==> config.mk <==
export PLATFORM = asap7
export DESIGN_NAME = pipe_hazard_ctrl
export DESIGN_NICKNAME = d
export VERILOG_FILES = /design/src/rtl/pipe_hazard_ctrl.sv
export SDC_FILE = /design/constraint.sdc
export NUM_CORES = 1
export LEC_CHECK = 0
export ABC_AREA = 0
export BUFFER_PORTS_ARGS = -buffer_cell BUFx2_ASAP7_75t_R
export CORE_MARGIN = 3
export CORE_UTILIZATION = 50
export CORNER = TC
export DETAILED_ROUTE_END_ITERATION = 10
export GPL_TIMING_DRIVEN = 1
export PLACE_DENSITY = 0.74
export SLEW_MARGIN = 20
export SYNTH_ARGS = -nofsm -noshare
export SYNTH_HDL_FRONTEND = slang
export SYNTH_SLANG_ARGS = --single-unit
==> constraint.sdc <==
# times in ps, capacitances in fF
create_clock -name clk -period 478 [get_ports clk]
set_clock_uncertainty 10 [all_clocks]
set_input_delay 119.5 -clock clk [delete_from_list [all_inputs] [get_ports clk]]
set_output_delay 119.5 -clock clk [all_outputs]
set_load 2 [all_outputs]
==> src/rtl/pipe_hazard_ctrl.sv <==
`default_nettype none
// ============================================================================
// Module   : pipe_hazard_ctrl
// Brief    : RAW stall and taken-branch flush control for the iDEA pipeline.
// Revision : 1.0 - initial release
// ============================================================================
module pipe_hazard_ctrl #(
  parameter int REG_ADDR_W = 5,
  parameter int DEPTH      = 6,
  parameter int BR_STAGE   = 3,
  parameter int FLUSH_LEN  = 2
) (
  input  logic                  clk,
  input  logic                  rst,
  input  logic                  id_valid_i,
  input  logic [REG_ADDR_W-1:0] id_rs_a_i,
  input  logic                  id_rs_a_use_i,
  input  logic [REG_ADDR_W-1:0] id_rs_b_i,
  input  logic                  id_rs_b_use_i,
  input  logic [REG_ADDR_W-1:0] id_rd_i,
  input  logic                  id_we_i,
  input  logic                  branch_taken_i,
  output logic                  issue_o,
  output logic                  stall_o,
  output logic                  flush_o,
  output logic [15:0]           stall_cnt_o
);

  localparam int              c_CNT_W      = (FLUSH_LEN > 1) ? $clog2(FLUSH_LEN) : 1;
  localparam logic [c_CNT_W-1:0] c_FLUSH_LAST = c_CNT_W'(FLUSH_LEN - 1);
  localparam logic [0:0]      c_RUN        = 1'b0;
  localparam logic [0:0]      c_FLUSH      = 1'b1;

  logic [0:0]            state_q, state_d;
  logic [c_CNT_W-1:0]    flush_cnt_q, flush_cnt_d;
  logic [DEPTH-1:0]      sb_valid_q, sb_valid_d;
  logic [REG_ADDR_W-1:0] sb_rd_q [DEPTH];
  logic [15:0]           stall_cnt_q, stall_cnt_d;
  logic [DEPTH-1:0]      w_match;
  logic                  w_hazard;
  logic                  w_run;

  generate
    for (genvar g = 0; g < DEPTH; g++) begin : g_match
      assign w_match[g] = sb_valid_q[g] &
                          ((id_rs_a_use_i & (sb_rd_q[g] == id_rs_a_i)) |
                           (id_rs_b_use_i & (sb_rd_q[g] == id_rs_b_i)));
    end
  endgenerate

  assign w_hazard    = id_valid_i & (|w_match);
  assign w_run       = (state_q == c_RUN);
  // A resolving branch outranks any hazard: nothing issues and no stall is counted.
  assign issue_o     = w_run & id_valid_i & ~w_hazard & ~branch_taken_i;
  assign stall_o     = w_run & w_hazard & ~branch_taken_i;
  assign flush_o     = (state_q == c_FLUSH);
  assign stall_cnt_o = stall_cnt_q;

  always_comb begin
    state_d     = state_q;
    flush_cnt_d = flush_cnt_q;
    sb_valid_d  = {sb_valid_q[DEPTH-2:0], issue_o & id_we_i};
    stall_cnt_d = stall_cnt_q;
    if (stall_o && (stall_cnt_q != 16'hFFFF)) begin
      stall_cnt_d = stall_cnt_q + 16'd1;
    end
    if (w_run) begin
      if (branch_taken_i) begin
        state_d     = c_FLUSH;
        flush_cnt_d = c_FLUSH_LAST;
        // Everything younger than the branch lands in slots 0..BR_STAGE after the shift.
        for (int i = 0; i <= BR_STAGE; i++) begin
          sb_valid_d[i] = 1'b0;
        end
      end
    end else begin
      if (flush_cnt_q == '0) begin
        state_d = c_RUN;
      end else begin
        flush_cnt_d = flush_cnt_q - c_CNT_W'(1);
      end
    end
  end

  always_ff @(posedge clk or posedge rst) begin
    if (rst) begin
      state_q     <= c_RUN;
      flush_cnt_q <= '0;
      sb_valid_q  <= '0;
      stall_cnt_q <= '0;
      for (int i = 0; i < DEPTH; i++) begin
        sb_rd_q[i] <= '0;
      end
    end else begin
      state_q     <= state_d;
      flush_cnt_q <= flush_cnt_d;
      sb_valid_q  <= sb_valid_d;
      stall_cnt_q <= stall_cnt_d;
      sb_rd_q[0]  <= id_rd_i;
      for (int i = 1; i < DEPTH; i++) begin
        sb_rd_q[i] <= sb_rd_q[i-1];
      end
    end
  end

endmodule
`default_nettype wire

==> impl_metrics.env, run 1 <==
export IMPL_outcome="finished, final reports clean"
export IMPL_route_detailed_drc=0
export IMPL_clkTransAtPathRegs_ps=51
export IMPL_swShare_pct=35.3
export IMPL_clock_fmax_ghz=2.10
export IMPL_tightest_slew_ps=66.1
export IMPL_diodes=0
export IMPL_ios=41
export IMPL_p_comb_share_pct=36.3
export IMPL_synth_compound_area_share_pct=7.52
export IMPL_internal_power_uw=214
export IMPL_cts_buffers_inserted=5
export IMPL_dieArea_sq_um=236
export IMPL_ant_nets=0
export IMPL_rr_endpoint="stall_cnt_o[10]"
export IMPL_clkLatencyLatePin_ps=60
export IMPL_pwr_share_clk_pct=19.9
export IMPL_critPathLaunchType="primary input"
export IMPL_r2r_worst_path_cells=6
export IMPL_grt_pass1_wl_um=1240
export IMPL_fin_crit_sh_pct=99.7
export IMPL_min_period_ps=477
export IMPL_worstHoldStart="sb_valid_q[4]"
export IMPL_clockRootBuffer="BUFx2"
export IMPL_slowest_delay_ps=39
export IMPL_crit_top_cell="AND4x1"
export IMPL_fin_nets=402
export IMPL_holdBufCountCts=0
export IMPL_cp_required_ps=349
export IMPL_h_tree_depth=2
export IMPL_clkSinkCount=54
export IMPL_cp_end_kind="output port"
export IMPL_grt_pass1_vias=2480
export IMPL_r2r_setup_slack_ps=80
export IMPL_max_slew_margin_pct=79.3
export IMPL_post_place_ws_ps=-9.21
export IMPL_ys_ff_latch=54
export IMPL_grt_start_max_net_pins=55
export IMPL_num_vias=2649
export IMPL_synthAdderAreaFrac_pct=0
export IMPL_core_area_sq_um=82.8
export IMPL_rsz0062_at_grt="true"
export IMPL_seq_area_sq_um=20.5
export IMPL_yosysSeqAreaShare_pct=46.7
export IMPL_grt_use_total_pct=4.10
export IMPL_postSynthAreaPerCell_sq_um=0.157
export IMPL_multi_input_area_sq_um=19.7
export IMPL_hold_path_cell_count=1
export IMPL_drive_gt1_share_pct=38.8
export IMPL_power_leakage_nw=36.9
export IMPL_drt_iter0_markers=97
export IMPL_ir_drop_v=0.00213
export IMPL_crit_fanout=6
export IMPL_cts_tree="built"
export IMPL_setup_tns_ps=0
export IMPL_timing_final_hold_violations=0
export IMPL_holdPathEnd="sb_valid_q[5]"
export IMPL_drv_cap=0
export IMPL_io_buffers=40
export IMPL_ys_types=27
export IMPL_overflow=0
export IMPL_synth_comb_area_leader="XOR/XNOR gates"
export IMPL_area_delta_synth_final_pct=20.0
export IMPL_synth_warnings=1
export IMPL_dr_pass1_iters=2
export IMPL_setup_violations=0
export IMPL_cts_path_max_buffers=2
export IMPL_synthSimpleGateAreaFrac_pct=12.4
export IMPL_wl_per_cell_um=1.75
export IMPL_power_density_nw_per_um2=6280
export IMPL_die_y_um=15.4
export IMPL_crit_chain="BUFx2, XOR2x2, AND4x1, AND4x1, OR5x1, NOR2x2, AND2x4, BUFx6f"
export IMPL_nFillCells=426
export IMPL_critical_path_top_delay_family="simple AND/OR/NAND/NOR gates"
export IMPL_crit_arrival_ps=347
export IMPL_die_w_um=15.4
export IMPL_r2r_start="stall_cnt_o[1]"
export IMPL_hold_class="flip-flop to flip-flop"
export IMPL_crit_type="primary input to output port"
export IMPL_start_util_pct=53.0
export IMPL_rows=33
export IMPL_vias_per_cell=5.93
export IMPL_slowest_stage="XOR2x2"
export IMPL_netlist_instances=280
export IMPL_final_util_pct=63.6
export IMPL_p_sw_uw=117
export IMPL_totalWireLength_um=781
export IMPL_syn_area_sq_um=43.8
export IMPL_p_seq_share_pct=43.7
export IMPL_synthXorXnorAreaFrac_pct=24.8
export IMPL_place_congestion=0.563
export IMPL_worst_slack_ps=1.46
export IMPL_dpl_hpwl_um=621
export IMPL_path_buf_inv=2
export IMPL_drv_slew=0
## state kept, by name, summed over array words and instances (netlist names)
signal,cells
sb_rd_q,30
stall_cnt_o,16
flush_o,1
sb_valid_q,6
flush_cnt_q,1
## power groups by stage
| stage | sequential, mW | clock [mW] | combinational, mW |
|---|---|---|---|
| after global routing | 0.146 | 0.0707 | 0.127 |
| after CTS | 0.145 | 0.0669 | 0.119 |
| after floorplan | 0.147 | 0 | 0.0978 |
| after detailed placement | 0.149 | 0 | 0.117 |
| after global placement | 0.149 | 0 | 0.117 |
| final | 0.145 | 0.0659 | 0.120 |
## timing repair
item / CTS / global route
pin swaps: 6 / 10
setup buffers: 0 / 4
setup endpoints to repair: 2 / 2
resized for setup: 7 / 1
## kinds of logic (layout without fill, tap and decap cells)
kind of cell / Yosys count / count (layout)
simple gates: 57 / 57
other cells: 1 / 54
compound gates: 27 / 27
buf+inv: 74 / 122
xor+xnor: 67 / 67
flops: 54 / 54
## cell usage after synthesis
library cell,count,area [sq um]
OR5x1,5,0.583
AO22x1,1,0.131
NAND2x1,3,0.262
OA222x2,2,0.350
OA22x2,1,0.146
OA211x2,14,1.63
XNOR2x2,5,0.802
OAI21x1,1,0.117
BUFx2,12,0.875
AOI22x1,2,0.292
OA21x2,3,0.306
AO32x1,2,0.233
OR2x2,3,0.262
OR4x1,3,0.306
OR3x1,6,0.525
AO21x1,1,0.0875
BUFx6f,1,0.146
AND4x1,13,1.33
AND5x1,3,0.350
TIEHIx1,1,0.0437
AND2x2,4,0.350
XNOR2x1,9,1.57
AND3x1,8,0.700
DFFASRHQNx1,54,20.5
NOR2x1,9,0.787
XOR2x2,53,8.50
INVx1,61,2.67
## layout make-up
| type | instances | area share, % |
|---|---|---|
| multi-input combinational | 151 | 37.5 |
| tie | 54 | 4.49 |
| clock inverter | 2 | 0.360 |
| sequential | 54 | 38.9 |
| clock buffer | 6 | 1.08 |
| tap | 66 | 3.66 |
| timing repair buffer | 53 | 8.87 |
| inverter | 61 | 5.10 |
## per-layer routing
metal	vias to the layer above	share of wire, %	track usage, %	wire [um]
M1	1023	-	-	-
M6	0	0	0	0
M5	0	3.6	1.10	28
M4	27	10	2.13	80
M7	-	0	0	0
M2	1479	35	8.34	276
M3	120	51	8.35	395
## worst register-to-register path, stage delays in order (launching register included)
cell and delay [ps]:
DFFASRHQNx1 89, OR5x1 67, OR5x1 62, OR3x1 40, OA21x2 42, OA211x2 46, XNOR2x2 29
## cell usage in the layout, fill, tap and decap left out, types with 9 or more instances in the layout
cell type	n
BUFx3	15
XOR2x2	53
OA211x2	14
TIEHIx1	54
BUFx2	39
DFFASRHQNx1	54
XNOR2x1	9
AND4x1	13
INVx1	60
## stage by stage
stage	instance area [sq um]	std cells	total power, mW	hold slack (ps)
finish	52.6	447	0.331	36.8
global route	52.6	447	0.344	36.6
CTS	51.7	441	0.331	36.4
detailed placement	50.8	433	0.267	44.0
global placement	50.8	433	0.265	42.6
floorplan	46.5	333	0.244	40.1
## how the worst max path moves through the flow
stage / depth (start not counted) / to / slack, ps / start
after detailed placement: 8 / issue_o / -9 / id_rs_b_i[0]
after global placement: 8 / issue_o / -8 / id_rs_b_i[1]
after CTS: 7 / issue_o / -1 / sb_rd_q[11]
after global routing: 7 / issue_o / -9 / sb_rd_q[14]
after floorplan: 8 / issue_o / 1 / id_rs_a_i[3]
final: 8 / issue_o / 1 / id_rs_b_i[3]
Power figures use the tool's default switching activity.
==> run 2: changes to the inputs <==
Settings changed: PLACE_DENSITY 0.74 to 0.72.
==> run 2 against run 1 <==
Against the previous run: register-to-register slack about the same; cell count unchanged; fmax increased by 0.72%; final area down 0.83%; sequential share of layout area is 0.33 points higher; via count increased by 1.4%; combinational power hardly changed; clock-buffer cell count increased by 1; global-route usage hardly changed; clock power is 1% lower; critical endpoint unchanged.
==> impl_metrics.env, run 2 (synthesis results as in run 1) <==
export IMPL_hold_class="flip-flop to flip-flop"
export IMPL_dieArea_sq_um=236
export IMPL_h_tree_depth=2
export IMPL_tightest_slew_ps=239
export IMPL_regMostFlops="sb_rd_q"
export IMPL_cp_startpoint="id_rs_b_i[0]"
export IMPL_rsz0062_at_grt="true"
export IMPL_fin_nets=402
export IMPL_clkSinkCount=54
export IMPL_die_w_um=15.4
export IMPL_r2r_setup_slack_ps=80
export IMPL_critPathLaunchType="primary input"
export IMPL_ios=41
export IMPL_dpl_hpwl_um=639
export IMPL_ir_drop_v=0.00180
export IMPL_internal_power_uw=214
export IMPL_overflow=0
export IMPL_power_leakage_nw=36.3
export IMPL_grt_use_total_pct=4.14
export IMPL_p_sw_uw=115
export IMPL_die_y_um=15.4
export IMPL_rr_endpoint="stall_cnt_o[10]"
export IMPL_cp_end_kind="output port"
export IMPL_r2r_worst_path_cells=6
export IMPL_p_seq_share_pct=43.9
export IMPL_p_comb_share_pct=36.3
export IMPL_ant_nets=0
export IMPL_post_place_ws_ps=-7.24
export IMPL_clkTransAtPathRegs_ps=49
export IMPL_drv_slew=0
export IMPL_area_delta_synth_final_pct=19.0
export IMPL_crit_arrival_ps=344
export IMPL_holdBufCountCts=0
export IMPL_cts_tree="built"
export IMPL_cts_path_max_buffers=2
export IMPL_largest_reg_flops=30
export IMPL_power_density_nw_per_um2=6310
export IMPL_vias_per_cell=6.01
export IMPL_cp_required_ps=349
export IMPL_fin_crit_sh_pct=99.0
export IMPL_swShare_pct=35.0
export IMPL_r2r_start="stall_cnt_o[1]"
export IMPL_drive_gt1_share_pct=38.8
export IMPL_final_common_cell="INVx1"
export IMPL_min_period_ps=473
export IMPL_clock_fmax_ghz=2.11
export IMPL_drv_cap=0
export IMPL_wl_per_cell_um=1.79
export IMPL_timing_final_hold_violations=0
export IMPL_rows=33
export IMPL_clockRootBuffer="BUFx2"
export IMPL_pwr_share_clk_pct=19.8
export IMPL_start_util_pct=53.0
export IMPL_route_detailed_drc=0
export IMPL_grt_start_max_net_pins=55
export IMPL_max_slew_margin_pct=25.3
export IMPL_totalWireLength_um=802
export IMPL_diodes=0
export IMPL_crit_fanout=7
export IMPL_outcome="finished, final reports clean"
export IMPL_place_congestion=0.564
export IMPL_grt_pass1_vias=2471
export IMPL_worst_slack_ps=4.85
export IMPL_dr_pass1_iters=3
export IMPL_setup_violations=0
export IMPL_core_area_sq_um=82.8
export IMPL_endpoint="issue_o"
export IMPL_crit_type="primary input to output port"
export IMPL_clkLatencyLatePin_ps=59
export IMPL_setup_tns_ps=0
export IMPL_most_common_layout_cells="INVx1 (60), DFFASRHQNx1 (54), TIEHIx1 (54), XOR2x2 (53), BUFx2 (41)"
export IMPL_io_buffers=40
export IMPL_num_vias=2685
export IMPL_grt_pass1_wl_um=1240
export IMPL_drt_iter0_markers=74
export IMPL_cts_buffers_inserted=5
run 2: what timing repair did:
action | in CTS | in global routing
setup buffers | 2 | 3
pin swaps | 2 | 9
gates resized for setup | 1 | 6
endpoints found under the setup margin | 2 | 2
run 2: final cells by class:
class                      count  area (sq um)
inverter                      61          2.68
clock inverter                 1         0.102
timing repair buffer          53          4.24
tie                           54          2.36
sequential                    54          20.5
clock buffer                   7         0.642
multi-input combinational    151          19.7
tap                           66          1.92
fill                         466          30.6
run 2: power by group through the flow:
stage	clock (mW)	combinational [mW]	sequential, mW
after floorplan	0	0.0978	0.147
after detailed placement	0	0.118	0.149
after global placement	0	0.117	0.149
after CTS	0.0658	0.119	0.145
after global routing	0.0694	0.126	0.146
final	0.0651	0.119	0.145
run 2: worst min-delay path by stage:
stage / from / to / slack [ps] / cells after the start
CTS: sb_valid_q[4] / sb_valid_q[5] / 38 / 1
floorplan: sb_valid_q[4] / sb_valid_q[5] / 40 / 1
finish: sb_valid_q[4] / sb_valid_q[5] / 37 / 1
global placement: sb_valid_q[3] / sb_valid_q[4] / 43 / 1
global route: id_rd_i[0] / sb_rd_q[25] / 36 / 1
detailed placement: sb_valid_q[3] / sb_valid_q[4] / 43 / 1
run 2: stage by stage:
| stage | area (sq um) | hold slack, ps | instances | utilization [%] | power (mW) |
|---|---|---|---|---|---|
| after global placement | 50.9 | 42.8 | 434 | 61.5 | 0.266 |
| after floorplan | 46.5 | 40.1 | 333 | - | 0.244 |
| after global routing | 52.2 | 36.1 | 447 | 63.0 | 0.342 |
| after detailed placement | 50.9 | 43.4 | 434 | 61.5 | 0.267 |
| after CTS | 51.8 | 37.7 | 444 | 62.6 | 0.330 |
| final | 52.2 | 36.6 | 447 | 63.0 | 0.329 |
run 2: routing by layer:
metal / routed length [um] / track usage [%]
M2: 297 / 8.89
M3: 396 / 8.26
M4: 81 / 1.98
M5: 26 / 1.01
M6: 0 / 0
M7: 0 / 0
run 2: worst max-delay path, cell delays in order:
cell    delay (ps)
BUFx2           27
OR2x2           27
AND5x1          23
AO32x1          29
OR5x1           58
NOR2x2          20
AND2x4          22
BUFx6f          16
==> run 3: changes to the inputs <==
Settings changed: CORE_ASPECT_RATIO from default to 0.6, PLACE_DENSITY 0.72 to 0.7.
Clock period 478 ps to 610 ps, I/O delays scaled along.
==> run 3 against run 2 <==
Against the previous run: setup slack improved by 46 ps; cell count fell by 5.6%; die area rose by 1.6%; critical path depth did not move; final area fell by 2.0%; utilization fell by 0.17 points; global-route usage barely moved; flip-flop and latch count did not move; register-to-register slack improved by 130 ps; first-iteration DRC count rose by 42%; clock-buffer cell count fell by 1; power fell by 21%; largest cell class unchanged.
==> impl_metrics.env, run 3 (synthesis results as in run 1) <==
export IMPL_grt_pass1_vias=2400
export IMPL_totalWireLength_um=795
export IMPL_tightest_slew_ps=65.4
export IMPL_power_density_nw_per_um2=5110
export IMPL_grt_pass1_wl_um=1250
export IMPL_dpl_hpwl_um=633
export IMPL_p_sw_uw=90.3
export IMPL_timing_final_hold_violations=0
export IMPL_drv_slew=0
export IMPL_crit_fanout=7
export IMPL_area_delta_synth_final_pct=16.6
export IMPL_ios=41
export IMPL_drt_iter0_markers=105
export IMPL_min_period_ps=560
export IMPL_r2r_start="stall_cnt_o[1]"
export IMPL_hold_path_cell_count=1
export IMPL_worstHoldStart="sb_valid_q[4]"
export IMPL_ir_drop_v=0.00129
export IMPL_cts_resized=0
export IMPL_ant_nets=0
export IMPL_setup_tns_ps=0
export IMPL_largest_reg_flops=30
export IMPL_max_slew_margin_pct=79.6
export IMPL_power_leakage_nw=35.2
export IMPL_p_seq_share_pct=43.6
export IMPL_clock_fmax_ghz=1.79
export IMPL_cts_path_max_buffers=2
export IMPL_pwr_share_clk_pct=21.3
export IMPL_crit_type="primary input to output port"
export IMPL_rsz0062_at_grt="false"
export IMPL_start_util_pct=53.9
export IMPL_clockRootBuffer="BUFx4"
export IMPL_cts_tree="built"
export IMPL_holdPathEnd="sb_valid_q[5]"
export IMPL_dieArea_sq_um=240
export IMPL_multi_input_area_sq_um=19.6
export IMPL_grt_start_max_net_pins=55
export IMPL_wl_per_cell_um=1.88
export IMPL_rows=25
export IMPL_r2r_setup_slack_ps=211
export IMPL_swShare_pct=34.6
export IMPL_vias_per_cell=6.30
export IMPL_postCtsSetupBuffers=0
export IMPL_r2r_worst_path_cells=6
export IMPL_die_w_um=18.1
export IMPL_clkLatencyLatePin_ps=60
export IMPL_cp_required_ps=448
export IMPL_post_route_cell_area_sq_um=51.1
export IMPL_p_comb_share_pct=35.2
export IMPL_h_tree_depth=2
export IMPL_most_common_layout_cells="INVx1 (60), DFFASRHQNx1 (54), TIEHIx1 (54), XOR2x2 (53), BUFx2 (40)"
export IMPL_setup_violations=0
export IMPL_place_area_sq_um=49.7
export IMPL_clkSinkCount=54
export IMPL_seq_area_sq_um=20.5
export IMPL_num_vias=2657
export IMPL_drive_gt1_share_pct=37.1
export IMPL_cp_end_kind="output port"
export IMPL_core_area_sq_um=81.3
export IMPL_io_buffers=40
export IMPL_overflow=0
export IMPL_rr_endpoint="stall_cnt_o[12]"
export IMPL_final_common_cell="INVx1"
export IMPL_hold_class="flip-flop to flip-flop"
export IMPL_regMostFlops="sb_rd_q"
export IMPL_clkTransAtPathRegs_ps=28
export IMPL_diodes=0
export IMPL_dr_pass1_iters=4
export IMPL_route_detailed_drc=0
export IMPL_outcome="finished, final reports clean"
export IMPL_nFillCells=433
export IMPL_internal_power_uw=171
export IMPL_holdBufCountCts=0
export IMPL_grt_use_total_pct=4.11
export IMPL_critPathLaunchType="primary input"
export IMPL_place_congestion=0.515
export IMPL_cts_buffers_inserted=5
export IMPL_die_y_um=13.3
export IMPL_fin_crit_sh_pct=91.7
export IMPL_crit_arrival_ps=397
export IMPL_drv_cap=0
export IMPL_fin_nets=393
run 3: cell types whose count changed in the layout (fill, tap and decap cells not counted), moves of 2 or more:
cell and delta:
BUFx3 -14, BUFx4 +5, BUFx6f -2, INVx3 +2
run 3: metrics by stage:
| stage | setup WS [ps] | total power, mW | hold slack (ps) | std cells | utilization (%) |
|---|---|---|---|---|---|
| 6_report | 50.4 | 0.261 | 40.3 | 422 | 62.9 |
| 5_1_grt | 41.2 | 0.272 | 41.5 | 422 | 62.9 |
| 4_1_cts | 49.2 | 0.262 | 40.0 | 420 | 62.2 |
| 3_5_place_dp | 49.8 | 0.208 | 42.5 | 412 | 61.1 |
| 3_3_place_gp | 51.4 | 0.207 | 42.0 | 412 | 61.1 |
| 2_1_floorplan | 37.1 | 0.191 | 40.1 | 333 | - |
run 3: per-layer routing:
metal  track usage [%]  wire (um)  vias up
M1                   -          -     1003
M2                9.77        322     1470
M3                6.49        316      164
M4                3.14        138       20
M5               0.934         17        0
M6                   0          0        0
M7                   0          0        -
run 3: layout make-up:
type                       instances  area share (%)
tie                               54            4.62
multi-input combinational        151            38.4
clock buffer                       6            1.34
clock inverter                     2           0.285
timing repair buffer              44            7.19
sequential                        54            40.1
tap                               50            2.85
inverter                          61            5.25
run 3: worst max path at each step:
stage	from	to
after floorplan	id_rs_b_i[1]	issue_o
after global placement	id_rs_b_i[0]	issue_o
after detailed placement	id_rs_b_i[1]	issue_o
after CTS	id_rs_b_i[1]	issue_o
after global routing	id_rs_b_i[0]	issue_o
final	id_rs_a_i[3]	issue_o
run 3: power groups by stage:
stage / Clock, mW / Combinational (mW) / Sequential, mW
final: 0.0556 / 0.0918 / 0.114
after global routing: 0.0598 / 0.0975 / 0.115
after CTS: 0.0564 / 0.0915 / 0.114
after detailed placement: 0 / 0.0913 / 0.117
after global placement: 0 / 0.0909 / 0.116
after floorplan: 0 / 0.0759 / 0.115
run 3: critical path, stage by stage:
cell    delay (ps)
BUFx2           28
XOR2x2          31
AND2x2          19
AO32x1          32
OR5x1           54
NOR2x1          30
AND2x2          26
BUFx2           21
